## config.mk

```make
export PLATFORM = asap7
export DESIGN_NAME = led_pattern_ctrl
export DESIGN_NICKNAME = d
export VERILOG_FILES = /design/src/rtl/led_ctrl_pkg.sv /design/src/rtl/led_pattern_ctrl_tick_gen.sv /design/src/rtl/led_pattern_ctrl.sv
export SDC_FILE = /design/constraint.sdc
export NUM_CORES = 1
export LEC_CHECK = 0
export ABC_CLOCK_PERIOD_IN_PS = 410
export CAP_MARGIN = 0
export CORE_ASPECT_RATIO = 0.7
export CORE_MARGIN = 1
export CORE_UTILIZATION = 31
export CORNER = BC
export CTS_BUF_LIST = BUFx8_ASAP7_75t_R
export DETAILED_ROUTE_END_ITERATION = 7
export DONT_BUFFER_PORTS = 1
export HOLD_SLACK_MARGIN = 12.0
export SLEW_MARGIN = 20
export SYNTH_ARGS = -nofsm -noshare
export SYNTH_HDL_FRONTEND = slang
export SYNTH_SLANG_ARGS = --single-unit
export TNS_END_PERCENT = 30
```

## constraint.sdc

```tcl
# times in ps, capacitances in fF
create_clock -name clk -period 410 [get_ports clk]
set_clock_uncertainty 20 [all_clocks]
set_input_delay 41 -clock clk [delete_from_list [all_inputs] [get_ports clk]]
set_output_delay 41 -clock clk [all_outputs]
set_load 5 [all_outputs]
```

## src/rtl/led_ctrl_pkg.sv

```systemverilog
// Shared types and default rates for the LED bar position/blink controller.
package led_ctrl_pkg;

  typedef enum logic [1:0] {
    SOLID = 2'd0,
    SLOW  = 2'd1,
    FAST  = 2'd2,
    OFF   = 2'd3
  } blink_mode_t;

  localparam int DEF_N_LEDS    = 16;
  localparam int DEF_CLK_HZ    = 100_000_000;
  localparam int DEF_SLOW_HZ   = 1;
  localparam int DEF_FAST_HZ   = 2;
  localparam int DEF_SCROLL_HZ = 4;

  function automatic blink_mode_t next_mode(input blink_mode_t m);
    case (m)
      SOLID:   return SLOW;
      SLOW:    return FAST;
      FAST:    return OFF;
      default: return SOLID;
    endcase
  endfunction

endpackage

```

## src/rtl/led_pattern_ctrl_tick_gen.sv

```systemverilog
// Prescaler counting 0..DIV-1 while enabled; one-cycle tick on terminal count.
// A clear in the same cycle suppresses the tick and restarts the count.
module tick_gen #(
  parameter int DIV = 1
) (
  input  logic clk,
  input  logic reset,
  input  logic en,
  input  logic clr,
  output logic tick
);

  localparam int CW = (DIV > 1) ? $clog2(DIV) : 1;
  localparam logic [CW-1:0] TC = CW'(DIV - 1);

  if (DIV < 1) begin : g_bad_div
    $error("tick_gen: DIV must be >= 1");
  end

  logic [CW-1:0] cnt;

  assign tick = en & ~clr & (cnt == TC);

  always_ff @(posedge clk or negedge reset) begin
    if (!reset) begin
      cnt <= '0;
    end else if (clr) begin
      cnt <= '0;
    end else if (en) begin
      cnt <= (cnt == TC) ? '0 : cnt + 1'b1;
    end
  end

endmodule

```

## src/rtl/led_pattern_ctrl.sv

```systemverilog
// One-hot LED bar position controller with blink modes, auto-scroll and home.
//   state | meaning
//   SOLID | LED at pos steadily lit
//   SLOW  | LED at pos blinks at SLOW_HZ
//   FAST  | LED at pos blinks at FAST_HZ
//   OFF   | all LEDs dark, position still tracked
module led_pattern_ctrl
  import led_ctrl_pkg::*;
#(
  parameter int N_LEDS    = DEF_N_LEDS,
  parameter int CLK_HZ    = DEF_CLK_HZ,
  parameter int SLOW_HZ   = DEF_SLOW_HZ,
  parameter int FAST_HZ   = DEF_FAST_HZ,
  parameter int SCROLL_HZ = DEF_SCROLL_HZ
) (
  input  logic                      clk,
  input  logic                      reset,
  input  logic                      mode_pls,
  input  logic                      left_pls,
  input  logic                      right_pls,
  input  logic                      auto_pls,
  input  logic                      home_pls,
  output logic [N_LEDS-1:0]         led,
  output logic [$clog2(N_LEDS)-1:0] pos,
  output logic [1:0]                mode,
  output logic                      auto_on
);

  localparam int PW         = $clog2(N_LEDS);
  localparam int SLOW_DIV   = CLK_HZ / (2 * SLOW_HZ);
  localparam int FAST_DIV   = CLK_HZ / (2 * FAST_HZ);
  localparam int SCROLL_DIV = CLK_HZ / SCROLL_HZ;
  localparam logic [PW-1:0] LAST = PW'(N_LEDS - 1);

  if (N_LEDS < 2) begin : g_bad_n
    $error("led_pattern_ctrl: N_LEDS must be >= 2");
  end
  if (SLOW_DIV < 1 || FAST_DIV < 1 || SCROLL_DIV < 1) begin : g_bad_div
    $error("led_pattern_ctrl: a rate exceeds what CLK_HZ can divide down to");
  end

  blink_mode_t   mode_q;
  logic          phase_q;
  logic [PW-1:0] pos_q;
  logic          auto_q;

  logic          manual;
  logic          blink_clr;
  logic          scroll_clr;
  logic          slow_tick;
  logic          fast_tick;
  logic          scroll_tick;
  logic [PW-1:0] pos_inc;
  logic [PW-1:0] pos_dec;

  // Any pulse that restarts a prescaler also swallows a tick landing in the same cycle.
  assign manual     = left_pls | right_pls;
  assign blink_clr  = home_pls | mode_pls;
  assign scroll_clr = home_pls | auto_pls | manual;

  assign pos_inc = (pos_q == LAST) ? '0 : pos_q + 1'b1;
  assign pos_dec = (pos_q == '0) ? LAST : pos_q - 1'b1;

  tick_gen #(.DIV(SLOW_DIV)) u_slow_tick (
    .clk   (clk),
    .reset (reset),
    .en    (mode_q == SLOW),
    .clr   (blink_clr),
    .tick  (slow_tick)
  );

  tick_gen #(.DIV(FAST_DIV)) u_fast_tick (
    .clk   (clk),
    .reset (reset),
    .en    (mode_q == FAST),
    .clr   (blink_clr),
    .tick  (fast_tick)
  );

  tick_gen #(.DIV(SCROLL_DIV)) u_scroll_tick (
    .clk   (clk),
    .reset (reset),
    .en    (auto_q),
    .clr   (scroll_clr),
    .tick  (scroll_tick)
  );

  always_ff @(posedge clk or negedge reset) begin
    if (!reset) begin
      mode_q  <= SOLID;
      phase_q <= 1'b1;
      pos_q   <= '0;
      auto_q  <= 1'b0;
    end else if (home_pls) begin
      mode_q  <= SOLID;
      phase_q <= 1'b1;
      pos_q   <= '0;
      auto_q  <= 1'b0;
    end else begin
      if (mode_pls) begin
        mode_q  <= next_mode(mode_q);
        phase_q <= 1'b1;
      end else if (slow_tick | fast_tick) begin
        phase_q <= ~phase_q;
      end

      if (left_pls && !right_pls) begin
        pos_q <= pos_inc;
      end else if (right_pls && !left_pls) begin
        pos_q <= pos_dec;
      end else if (!manual && scroll_tick) begin
        pos_q <= pos_inc;
      end

      if (auto_pls) begin
        auto_q <= ~auto_q;
      end
    end
  end

  logic [N_LEDS-1:0] one_hot;
  assign one_hot = {{(N_LEDS-1){1'b0}}, 1'b1} << pos_q;

  assign led     = (mode_q == OFF) ? '0 : (one_hot & {N_LEDS{phase_q}});
  assign pos     = pos_q;
  assign mode    = mode_q;
  assign auto_on = auto_q;

endmodule

```

Yosys cells after proc, flatten, opt, wreduce, memory -nomap -nowiden
Cells that the tools add are included.
{"block": "word_totals", "reg_bits": 84, "latchBits": 0, "ram_bits": 0, "romBits": 0, "input_bits": 7, "output_inout_bits": 23, "elab_cells": 75, "n_memories": 0}
{"block": "classes", "addsub": 5, "n_mul": 0, "div": 0, "magnitude_cmp": 0, "n_eq_ne": 7, "shift": 1, "muxes": 24, "bitwise_logic": 16, "reduce_logical": 15}
{"cell": "$mux 25", "count": 6}
{"cell": "$mux 26", "count": 3}
{"cell": "$add 25x1->25 const B", "count": 2}
{"cell": "$eq 25x25->1 const B", "count": 2}
{"cell": "$add 26x1->26 const B", "count": 1}
{"cell": "$eq 26x26->1 const B", "count": 1}
{"cell": "$mux 4", "count": 6}
{"cell": "$and 16x16->16", "count": 1}
{"cell": "$mux 16", "count": 1}
{"cell": "$shl 1x4->16 const A", "count": 1}
{"cell": "$reduce_bool 2->1", "count": 5}
{"cell": "$and 1x1->1", "count": 6}
{"cell": "$pmux 2 s3", "count": 1}
{"cell": "$mux 1", "count": 5}
{"cell": "$or 1x1->1", "count": 5}
{"cell": "$add 4x1->4 const B", "count": 1}
{"cell": "$eq 2x2->1 const B", "count": 2}
{"cell": "$eq 4x4->1 const B", "count": 1}
{"cell": "$logic_not 4->1", "count": 1}
{"cell": "$mux 2", "count": 2}
{"cell": "$not 1->1", "count": 4}
{"cell": "$reduce_bool 4->1", "count": 1}
{"cell": "$sub 4x1->4 const B", "count": 1}
{"cell": "$logic_and 1x1->1", "count": 3}
{"cell": "other kinds (4)", "count": 6}

Longest topological paths before layout
Gate-level depths: netlist of run 1.
{"block": "depth", "ltp_word": 10, "ltp_mapped": 8, "depth_no_buf": 6}

Cells and area by module
A second synthesis of run 1 with hierarchy kept.
{"block": "unflattened", "cells_unflattened": 530, "area_unflattened_um2": 76.414}
{"mod": "tick_gen at u_fast_tick ...", "instances": 2, "cells_each": 147, "area_per_inst_um2": 21.972, "seq_area_each_um2": 9.477}
{"mod": "tick_gen at u_slow_tick", "instances": 1, "cells_each": 153, "area_per_inst_um2": 22.614, "seq_area_each_um2": 9.856}
{"mod": "led_pattern_ctrl", "instances": 1, "cells_each": 83, "area_per_inst_um2": 9.856, "seq_area_each_um2": 3.033}

Worst setup path after synthesis of run 1
No wires, ideal clock.
{"block": "synth_timing", "kind": "register -> register", "from": "reg u_slow_tick.cnt[1]", "to": "reg u_slow_tick.cnt[19]", "setup_time_ps": 14.6, "arrival_ps": 221.4, "t_required_ps": 375.4, "setup_slack_ps": 154.0, "stages_incl_launch_ff": 7, "n_path_buf": 0, "period_less_slack_ps": 256.0, "path_cell_list": "DFFASRHQNx1 > OR4x1 > OR4x1 > OR4x1 > OR4x1 > XOR2x2 > AND2x4"}
{"block": "synth_between", "elab_chain_cells": 4, "word_cells_on_any_way": 5, "cone_classes": "add/sub: 1; eq/ne: 1; mux: 3"}
{"item": "start, declared", "line": "led_pattern_ctrl_tick_gen.sv:20", "source": "logic [CW-1:0] cnt;"}
{"item": "start signal, assigned", "line": "led_pattern_ctrl_tick_gen.sv:30", "source": "cnt <= (cnt == TC) ? '0 : cnt + 1'b1;"}
{"item": "$add 26x1->26 / $eq 26x26->1 (equally long branches)", "line": "led_pattern_ctrl_tick_gen.sv:30"}
{"item": "$mux 26 (*)", "line": "led_pattern_ctrl_tick_gen.sv:30"}
{"item": "$mux 26 (*)", "line": "led_pattern_ctrl_tick_gen.sv:29", "source": "end else if (en) begin"}
{"item": "$mux 26 (*)", "line": "led_pattern_ctrl_tick_gen.sv:27", "source": "end else if (clr) begin"}
Mark *: on every way between the ends. The rest lies on a longest branch, timed or not. The select of a mux whose other input is x is not followed.
A chain may end at the register's enable or synchronous reset.

Final worst setup path of run 1
{"block": "layout_timing", "from": "reg auto_q, in the netlist auto_on", "to": "reg u_scroll_tick.cnt[23]"}
{"block": "layout_between", "elab_chain_cells": 1}
{"item": "start, declared", "line": "led_pattern_ctrl.sv:45", "source": "logic auto_q;"}
{"item": "start signal, assigned", "line": "led_pattern_ctrl.sv:116", "source": "auto_q <= ~auto_q;"}
{"item": "$reduce_bool 2->1 (no source line)"}
{"item": "end signal, assigned", "line": "led_pattern_ctrl_tick_gen.sv:30"}
{"item": "end, declared", "line": "led_pattern_ctrl_tick_gen.sv:20"}
No other way between the ends.

==> flow_metrics.tcl, run 1 <==
set metrics [dict create \
    firstDrtPassIters 3 \
    setup_tns_ps 0 \
    final_area_sq_um 81.88 \
    cts_tree "done" \
    maxCapViolCount 0 \
    cp-end-kind "register" \
    setup_viol 0 \
    grt_use_m3 0.1048 \
    p_sw_w 0.0001971 \
    cp_max_fo 12 \
    clk-insertion-delay-late_ps 43 \
    initial_core_util 0.3146 \
    use_m2 0.1445 \
    timing.critical_path.arrival_ps 296 \
    syn_area_sq_um 73.09 \
    layout-drive-gt1-share 0.2504 \
    grt.total_usage 0.05775 \
    grt_pass1_wl_um 2273 \
    hold-path-cell-count 3 \
    avgSynthCellArea_sq_um 0.1433 \
    max_freq_ghz 3.472 \
    cts_sinks 84 \
    p_leak_nw 38.46 \
    irDropWorstVdd_mv 1.885 \
    cts_buffers 9 \
    seqPwrFrac 0.372 \
    die_h_um 14.85 \
    drt_iter0_markers 120 \
    gp_congestion 0.5621 \
    start_kind "register" \
    vias 5064 \
    port_buffers 0 \
    m4_usage 0.02065 \
    fin_crit_sh 0.7025 \
    grt_overflow 0 \
    post_drt_wl_per_cell_um 2.017 \
    top_usage_layer "M2" \
    rsz0062_at_grt "no" \
    fin_ws_ps 122.0 \
    root_buffer "BUFx8" \
    ys_seq_area_frac 0.4357 \
    via_per_inst 7.224 \
    reg2reg_depth 6 \
    grt_pass1_vias 4524 \
    fin_crit_ps 288.0 \
    swShare 0.3833 \
    hp-class "in2reg" \
    num_antenna_cells 0 \
    synth_cell_type_count 33 \
    grt_max_degree 84 \
    synthCells 510 \
    criticalPathCategory "reg2reg" \
    syn2layout_area_growth_pct 12.03 \
    die_area_sq_um 302.1 \
    yosysWarnings 1 \
    p_per_area_mw_per_mm2 6279 \
    core_area_sq_um 232.3 \
    ant_nets 0 \
    combPwrFrac 0.180 \
    ys_ff_latch 84 \
    h-tree-depth 3 \
    nets 609 \
    p_int_w 0.0003170 \
    tightest_slew_ps 122.6 \
    dp_hpwl_um 990.7 \
    slew_violations 0 \
    clkTransAtPathRegs_ps 16 \
    cp_data_required_time_ps 418 \
    dpl_cell_area_sq_um 78.22 \
    status "complete, no violations" \
    pre_cts_slack_ps 128.1 \
    io_pins 30 \
    synth-async-reset-ratio 1.000 \
    fp-row-count 47 \
    die_w_um 20.35 \
    routed_wl_um 1414 \
    drc 0 \
    ys.flop_type "DFFASRHQNx1" \
    slew_headroom 0.6168 \
    hold_viol 0 \
    cts_max_path_buffers 2 \
    clkPwrFrac 0.448 \
]
==> through the flow <==
| step | instances | total power [W] | util | hold WS [ps] |
|---|---|---|---|---|
| 2_1_floorplan | 593 | 0.0002738 | - | -4.792 |
| 4_1_cts | 701 | 0.0005195 | 0.3525 | 12.16 |
| 5_1_grt | 701 | 0.0005320 | 0.3525 | 12.46 |
| 6_report | 701 | 0.0005141 | 0.3525 | 13.96 |
| 3_3_place_gp | 670 | 0.0002752 | 0.3367 | 14.30 |
| 3_5_place_dp | 670 | 0.0002763 | 0.3367 | 14.98 |
==> layer usage <==
layer | vias up | routed length [um]
M1 | 1886 | -
M2 | 2901 | 622
M3 | 250 | 655
M4 | 27 | 114
M5 | 0 | 22
M6 | 0 | 0
M7 | - | 0
==> Yosys cell counts (all sizes together), types with 2 or more instances <==
cell       instances  area, sq um
AND2              44        3.907
AND3              34        2.974
AND4              12        1.225
AND5               4       0.4666
AO21              21        1.866
AO32               3       0.3499
AOI21              9        1.050
AOI211             2       0.3499
BUF               18        1.327
DFFASRHQN         84        31.84
INV               32        1.443
NAND2             21        1.837
NAND3              3       0.4811
NOR2              26        2.274
NOR3               3       0.4811
OA21              13        1.327
OAI21             22        2.566
OR2               22        1.925
OR3               59        5.176
OR4               30        3.076
OR5               10        1.166
XNOR2             10        1.618
XOR2              26        4.170
==> cells in the final DEF, fill, tap and decap left out, types with 2 or more instances in the layout <==
cell type	instances
DFFASRHQNx1	84
TIEHIx1	84
OR3x1	58
AND2x2	43
AND3x1	34
INVx1	30
OR4x1	29
NOR2x1	26
XOR2x2	26
OR2x2	22
OAI21x1	22
NAND2x1	21
AO21x1	19
OA21x2	13
BUFx2	13
AND4x1	12
BUFx8	11
OR5x1	10
XNOR2x2	9
AOI21x1	9
INVx2	4
AND5x1	4
AO32x1	3
NAND3x1	3
NOR3x1	3
AO21x2	2
AOI211x1	2
INVx5	2
==> what timing repair did <==
item	in CTS	in global routing
hold endpoints to repair	98	0
setup buffers	0	0
hold buffers	15	0
endpoints found under the setup margin	0	0
==> power groups by stage <==
| stage | clock [W] | combinational [W] | sequential [W] |
|---|---|---|---|
| after floorplan | 0 | 0.0000886 | 0.000185 |
| after global placement | 0 | 0.0000803 | 0.000195 |
| after detailed placement | 0 | 0.0000811 | 0.000195 |
| after CTS | 0.000236 | 0.0000926 | 0.000191 |
| after global routing | 0.000243 | 0.0000970 | 0.000192 |
| final | 0.000230 | 0.0000927 | 0.000191 |
==> sequential cells by signal, summed over array words and instances (netlist names) <==
register           count
u_slow_tick.cnt       26
u_fast_tick.cnt       25
phase_q                1
pos                    4
u_scroll_tick.cnt     25
auto_on                1
mode                   2
==> kinds of logic after synthesis <==
group | after synthesis | share of synthesized area
flops | 84 | 0.4357
xor+xnor | 36 | 0.07919
compound gates | 71 | 0.1047
simple gates | 268 | 0.3419
other cells | 1 | 0.0005984
buf+inv | 50 | 0.03790
==> cell type report <==
cell class | count | area (sq um)
inverters | 32 | 1.443
clock inverters | 7 | 0.7873
flip-flops and latches | 84 | 31.84
repair buffers | 16 | 1.385
multi-input cells | 375 | 38.43
well taps | 94 | 2.741
clock buffers | 9 | 1.575
fillers | 1087 | 150.4
tie cells | 84 | 3.674
==> worst paths after layout <==
check | startpoint | end | slack [ps]
hold reg to reg | u_fast_tick.cnt[24]$_DFFE_PN0P_ | u_fast_tick.cnt[24]$_DFFE_PN0P_ | 19
hold / removal | mode_pls | mode[0]$_DFFE_PN0P_ | 14
setup / recovery | auto_on$_DFFE_PN0P_ | u_scroll_tick.cnt[23]$_DFFE_PN0P_ | 122
max in group asynchronous | reset | u_fast_tick.cnt[6]$_DFFE_PN0P_ | 292
min in group asynchronous | reset | phase_q$_DFFE_PN1P_ | 26
setup reg to reg | auto_on$_DFFE_PN0P_ | u_scroll_tick.cnt[23]$_DFFE_PN0P_ | 122
==> worst max-delay path, cell delays in order (launching register included) <==
cell         delay [ps]
DFFASRHQNx1          72
INVx1                40
NOR2x1               42
OR4x1                43
NOR2x1               16
XNOR2x2              23
AND2x2               14
Note: power is estimated with default switching activity, not from simulation.
==> run 2: changes to the inputs <==
--- a/config.mk
+++ b/config.mk
@@ -5,7 +5,7 @@
 export SDC_FILE = /design/constraint.sdc
 export NUM_CORES = 1
 export LEC_CHECK = 0
-export ABC_CLOCK_PERIOD_IN_PS = 410
+export ABC_CLOCK_PERIOD_IN_PS = 290
 export CAP_MARGIN = 0
 export CORE_ASPECT_RATIO = 0.7
 export CORE_MARGIN = 1
==> constraint.sdc (replaced) <==
# times in ps, capacitances in fF
create_clock -name clk -period 290 [get_ports clk]
set_clock_uncertainty 20 [all_clocks]
set_input_delay 29 -clock clk [delete_from_list [all_inputs] [get_ports clk]]
set_output_delay 29 -clock clk [all_outputs]
set_load 5 [all_outputs]
==> run 2 against run 1 <==
- sequential share of layout area down 0.77 points
- non-clock buffer count is 18 higher
- clock power is 44% higher
- total power up 44%
- critical path type unchanged
- critical endpoint is now pos[3]$_DFFE_PN0P_
- largest power group unchanged
==> flow_metrics.tcl, run 2 (synthesis gave the netlist of run 1 again) <==
set metrics [dict create \
    core_area_sq_um 232.3 \
    cts_buffers 9 \
    largest_register_ffs 26 \
    post-place-cells 678 \
    drt_iter0_markers 152 \
    gp_congestion 0.5604 \
    die_w_um 20.35 \
    syn2layout_area_growth_pct 14.28 \
    r2r-end "pos[3]$_DFFE_PN0P_" \
    slowest_delay_ps 52 \
    grt.total_usage 0.05956 \
    drc 0 \
    setup_viol 0 \
    grt_pass1_wl_um 2350 \
    dp_hpwl_um 1014 \
    layout-drive-gt1-share 0.2708 \
    fin_crit_sh 0.9618 \
    firstDrtPassIters 4 \
    cts_max_path_buffers 2 \
    root_buffer "BUFx8" \
    via_per_inst 7.180 \
    timing.critical_path.arrival_ps 288 \
    rsz0062_at_grt "no" \
    layout_common_cells "84 x DFFASRHQNx1, 84 x TIEHIx1, 58 x OR3x1" \
    p_leak_nw 39.82 \
    worstHoldStart "auto_pls" \
    slowest_stage "DFFASRHQNx1" \
    io_pins 30 \
    vias 5155 \
    crit_chain "OR3x1 > OR3x1 > OR5x1 > OAI21x1 > AND4x1 > AO21x2 > BUFx2" \
    cp_top_family "simple AND/OR/NAND/NOR gates" \
    port_buffers 0 \
    die_h_um 14.85 \
    slew_headroom 0.5182 \
    maxCapViolCount 0 \
    fin_ws_ps 11.08 \
    top_register "u_slow_tick.cnt" \
    min_to "u_scroll_tick.cnt[3]$_DFFE_PN0P_" \
    clk-insertion-delay-late_ps 43 \
    grt_max_degree 84 \
    num_antenna_cells 0 \
    post_drt_wl_per_cell_um 1.997 \
    clkTransAtPathRegs_ps 15 \
    cts_sinks 84 \
    die_area_sq_um 302.1 \
    routed_wl_um 1434 \
    r2r-start "u_scroll_tick.cnt[19]$_DFFE_PN0P_" \
    ctsHoldBuffers 25 \
    cp_max_fo 8 \
    hp-class "in2reg" \
    cp_num_buf_inv 1 \
    initial_core_util 0.3146 \
    cp-end-kind "register" \
    hold_viol 0 \
    criticalPathCategory "reg2reg" \
    grt_overflow 0 \
    max_freq_ghz 3.585 \
    cpMostUsedCell "OR3x1" \
    nets 627 \
    reg2reg_depth 7 \
    cts_tree "done" \
    pre_cts_slack_ps 24.81 \
    layout.cells.non_filler 718 \
    top_regs "u_slow_tick.cnt x26, u_fast_tick.cnt x25, u_scroll_tick.cnt x25" \
    grt_pass1_vias 4712 \
    cts_setup_buffers 0 \
    slew_violations 0 \
    start_kind "register" \
    status "complete, no violations" \
    fin_crit_ps 278.9 \
    r2r_slack_ps 11 \
    setup_tns_ps 0 \
    hold-path-cell-count 4 \
    tightest_slew_ps 154.2 \
    p_per_area_mw_per_mm2 8886 \
    h-tree-depth 3 \
    fp-row-count 47 \
    ant_nets 0 \
    irDropWorstVdd_mv 2.995 \
    holdWs_ps 14.62 \
    cp_data_required_time_ps 299 \
]
[run 2: cell count changes in the layout (fill, tap and decap cells not counted)]
cell | before | now
BUFx2 | 13 | 23
BUFx3 | 1 | 9
INVx2 | 4 | 1
INVx3 | 1 | 3
CKINVDCx6p67 | 0 | 1
INVx5 | 2 | 1
[run 2: per-stage QoR]
stage	total power (W)	util	cell area (sq um)
final	0.0007422	0.3596	83.53
after detailed placement	0.0003951	0.3397	78.92
after global routing	0.0007715	0.3596	83.53
after floorplan	0.0003870	-	76.72
after CTS	0.0007515	0.3596	83.53
after global placement	0.0003942	0.3397	78.92
[run 2: worst max path at each step]
stage / depth (start not counted) / to / startpoint / slack (ps)
final: 7 / pos[3]$_DFFE_PN0P_ / u_scroll_tick.cnt[19]$_DFFE_PN0P_ / 11
after global routing: 7 / pos[3]$_DFFE_PN0P_ / u_scroll_tick.cnt[19]$_DFFE_PN0P_ / 6
after CTS: 7 / pos[3]$_DFFE_PN0P_ / u_scroll_tick.cnt[19]$_DFFE_PN0P_ / 16
after detailed placement: 6 / u_slow_tick.cnt[19]$_DFFE_PN0P_ / u_slow_tick.cnt[1]$_DFFE_PN0P_ / 25
after global placement: 6 / u_slow_tick.cnt[19]$_DFFE_PN0P_ / u_slow_tick.cnt[1]$_DFFE_PN0P_ / 27
after floorplan: 6 / u_slow_tick.cnt[19]$_DFFE_PN0P_ / u_slow_tick.cnt[1]$_DFFE_PN0P_ / 34
[run 2: report_power, final]
part / switching, W / internal, W / total (W)
logic: 0.0000946 / 0.0000487 / 0.000143
clock network: 0.000175 / 0.000156 / 0.000331
registers: 0.0000159 / 0.000252 / 0.000268
total: 0.000285 / 0.000457 / 0.000742
[run 2: routing by layer]
metal  track usage  wire length [um]  part of all wire  up-vias
M1               -                 -                 -     1921
M2          0.1542               638              0.44     2965
M3          0.1053               653              0.46      250
M4         0.02078               123             0.086       19
M5         0.01313                19             0.013        0
M6               0                 0                 0        0
M7               0                 0                 0        -
[run 2: worst min-delay path, delay by kind of cell]
kind / cells / cell delay (ps)
and+or+nand+nor: 2 / 44
buffers and inverters: 2 / 17
[run 2: area by class of cell]
cell class                      instances  area [sq um]
Multi-Input combinational cell        375         38.43
Fill cell                            1119         148.8
Sequential cell                        84         31.84
Clock buffer                            9         1.575
Inverter                               32         1.443
Clock inverter                          6         1.006
Tie cell                               84         3.674
Timing Repair Buffer                   34         2.814
Tap cell                               94         2.741
==> run 3: changes to the inputs <==
--- a/config.mk
+++ b/config.mk
@@ -15,6 +15,7 @@
 export DETAILED_ROUTE_END_ITERATION = 7
 export DONT_BUFFER_PORTS = 1
 export HOLD_SLACK_MARGIN = 12.0
+export MAX_ROUTING_LAYER = M5
 export SLEW_MARGIN = 20
 export SYNTH_ARGS = -nofsm -noshare
 export SYNTH_HDL_FRONTEND = slang
==> run 3 against run 2 <==
- clock power rose by 7.6%
- die area did not move
- combinational power barely moved
- register-to-register slack barely moved
- core utilization rose by 0.17 points
- critical path type unchanged
- final cell count rose by 0.42%
==> flow_metrics.tcl, run 3 (synthesis gave the netlist of run 1 again) <==
set metrics [dict create \
    die_w_um 20.35 \
    p_leak_nw 40.15 \
    drc 0 \
    hold_viol 0 \
    irDropWorstVdd_mv 3.275 \
    via_per_inst 7.176 \
    cpMostUsedCell "OR3x1" \
    criticalPathCategory "reg2reg" \
    max_freq_ghz 3.604 \
    gp_congestion 0.5954 \
    firstDrtPassIters 2 \
    slew_headroom 0.2774 \
    drt-m2-wl_um 644 \
    grt_max_degree 84 \
    dp_hpwl_um 1006 \
    cp_max_fo 8 \
    status "complete, no violations" \
    grt.total_usage 0.07638 \
    slew_violations 0 \
    io_pins 30 \
    clk-insertion-delay-late_ps 43 \
    crit_chain "OR3x1 > OR3x1 > OR5x1 > OAI21x1 > AND4x1 > AO21x2 > BUFx2" \
    nets 629 \
    largest_register_ffs 26 \
    fin_crit_ps 277.5 \
    h-tree-depth 3 \
    initial_core_util 0.3146 \
    cts_tree "done" \
    cp_num_buf_inv 1 \
    p_per_area_mw_per_mm2 9174 \
    cp_top_family "simple AND/OR/NAND/NOR gates" \
    syn2layout_area_growth_pct 14.82 \
    cts_max_path_buffers 2 \
    die_h_um 14.85 \
    timing.critical_path.arrival_ps 286 \
    multiInputGateArea_sq_um 38.43 \
    cts_buffers 9 \
    total_power_w 0.0007699 \
    slowest_stage "DFFASRHQNx1" \
    clkTransAtPathRegs_ps 15 \
    start_kind "register" \
    top_regs "u_slow_tick.cnt x26, u_fast_tick.cnt x25, u_scroll_tick.cnt x25" \
    slowest_delay_ps 51 \
    ant_nets 0 \
    grt_pass1_vias 4644 \
    setup_tns_ps 0 \
    port_buffers 0 \
    grt_overflow 0 \
    layout_common_cells "84 x DFFASRHQNx1, 84 x TIEHIx1, 58 x OR3x1" \
    layout-drive-gt1-share 0.2743 \
    fin_ws_ps 12.54 \
    pre_cts_slack_ps 24.46 \
    maxCapViolCount 0 \
    m3WireLength_um 646 \
    rsz0062_at_grt "no" \
    n_fill_cell 1116 \
    num_antenna_cells 0 \
    drt_iter0_markers 161 \
    post_drt_wl_per_cell_um 1.969 \
    die_area_sq_um 302.1 \
    m4WireLength_um 110 \
    setup_viol 0 \
    cts_setup_buffers 0 \
    cp-end-kind "register" \
    root_buffer "BUFx8" \
    grt_pass1_wl_um 2305 \
    hp-class "in2reg" \
    vias 5174 \
    fp-row-count 47 \
    routed_wl_um 1420 \
    cts_sinks 84 \
    tightest_slew_ps 231.2 \
    core_area_sq_um 232.3 \
    cp_data_required_time_ps 299 \
    top_register "u_slow_tick.cnt" \
    fin_crit_sh 0.9568 \
    register_area_sq_um 31.84 \
]
## run 3: path summary, 6_finish.rpt
kind / from / endpoint / slack (ps) / depth (start not counted)
max in group asynchronous: reset / u_slow_tick.cnt[25]$_DFFE_PN0P_ / 145 / 6
worst min register to register: u_fast_tick.cnt[24]$_DFFE_PN0P_ / u_fast_tick.cnt[24]$_DFFE_PN0P_ / 18 / 1
worst max register to register: u_scroll_tick.cnt[18]$_DFFE_PN0P_ / pos[3]$_DFFE_PN0P_ / 13 / 7
min in group asynchronous: reset / phase_q$_DFFE_PN1P_ / 24 / 6
worst min-delay path: auto_pls / u_scroll_tick.cnt[3]$_DFFE_PN0P_ / 15 / 4
worst max-delay path: u_scroll_tick.cnt[18]$_DFFE_PN0P_ / pos[3]$_DFFE_PN0P_ / 13 / 7
## run 3: per-layer routing
metal / GRT usage / share of wire / vias up
M7: - / 0 / -
M6: - / 0 / 0
M5: 0.01260 / 0.013 / 0
M4: 0.01922 / 0.077 / 19
M3: 0.1025 / 0.45 / 247
M2: 0.1549 / 0.45 / 2982
M1: - / - / 1926
## run 3: power breakdown
group,internal (W),switching [W],leakage [nW]
clock network,0.000174,0.000183,2.05
logic,0.0000506,0.0000951,29.7
registers,0.000252,0.0000160,8.43
total,0.000476,0.000294,40.1
## run 3: worst min-delay path, cell delays in order
cell and delay [ps]:
BUFx2 12, INVx1 5, AND4x1 27, AND3x1 18
## run 3: final cells by class
| cell class | count | area share |
|---|---|---|
| Multi-Input combinational cell | 375 | 0.4580 |
| Sequential cell | 84 | 0.3794 |
| Tie cell | 84 | 0.04378 |
| Timing Repair Buffer | 36 | 0.03527 |
| Tap cell | 94 | 0.03266 |
| Clock buffer | 10 | 0.02085 |
| Inverter | 32 | 0.01720 |
| Clock inverter | 6 | 0.01286 |
## run 3: through the flow
stage,utilization,hold slack (ps),cell area (sq um),instances
finish,0.3613,15.43,83.92,721
global route,0.3613,14.92,83.92,721
CTS,0.3613,13.55,83.92,721
detailed placement,0.3397,-0.03049,78.92,678
global placement,0.3397,0.1455,78.92,678
floorplan,-,-16.79,76.72,593
## run 3: timing repair
| action | 4_1_cts | 5_1_grt |
|---|---|---|
| hold buffers | 27 | 0 |
| hold endpoints to repair | 138 | 0 |
| setup endpoints to repair | 0 | 0 |
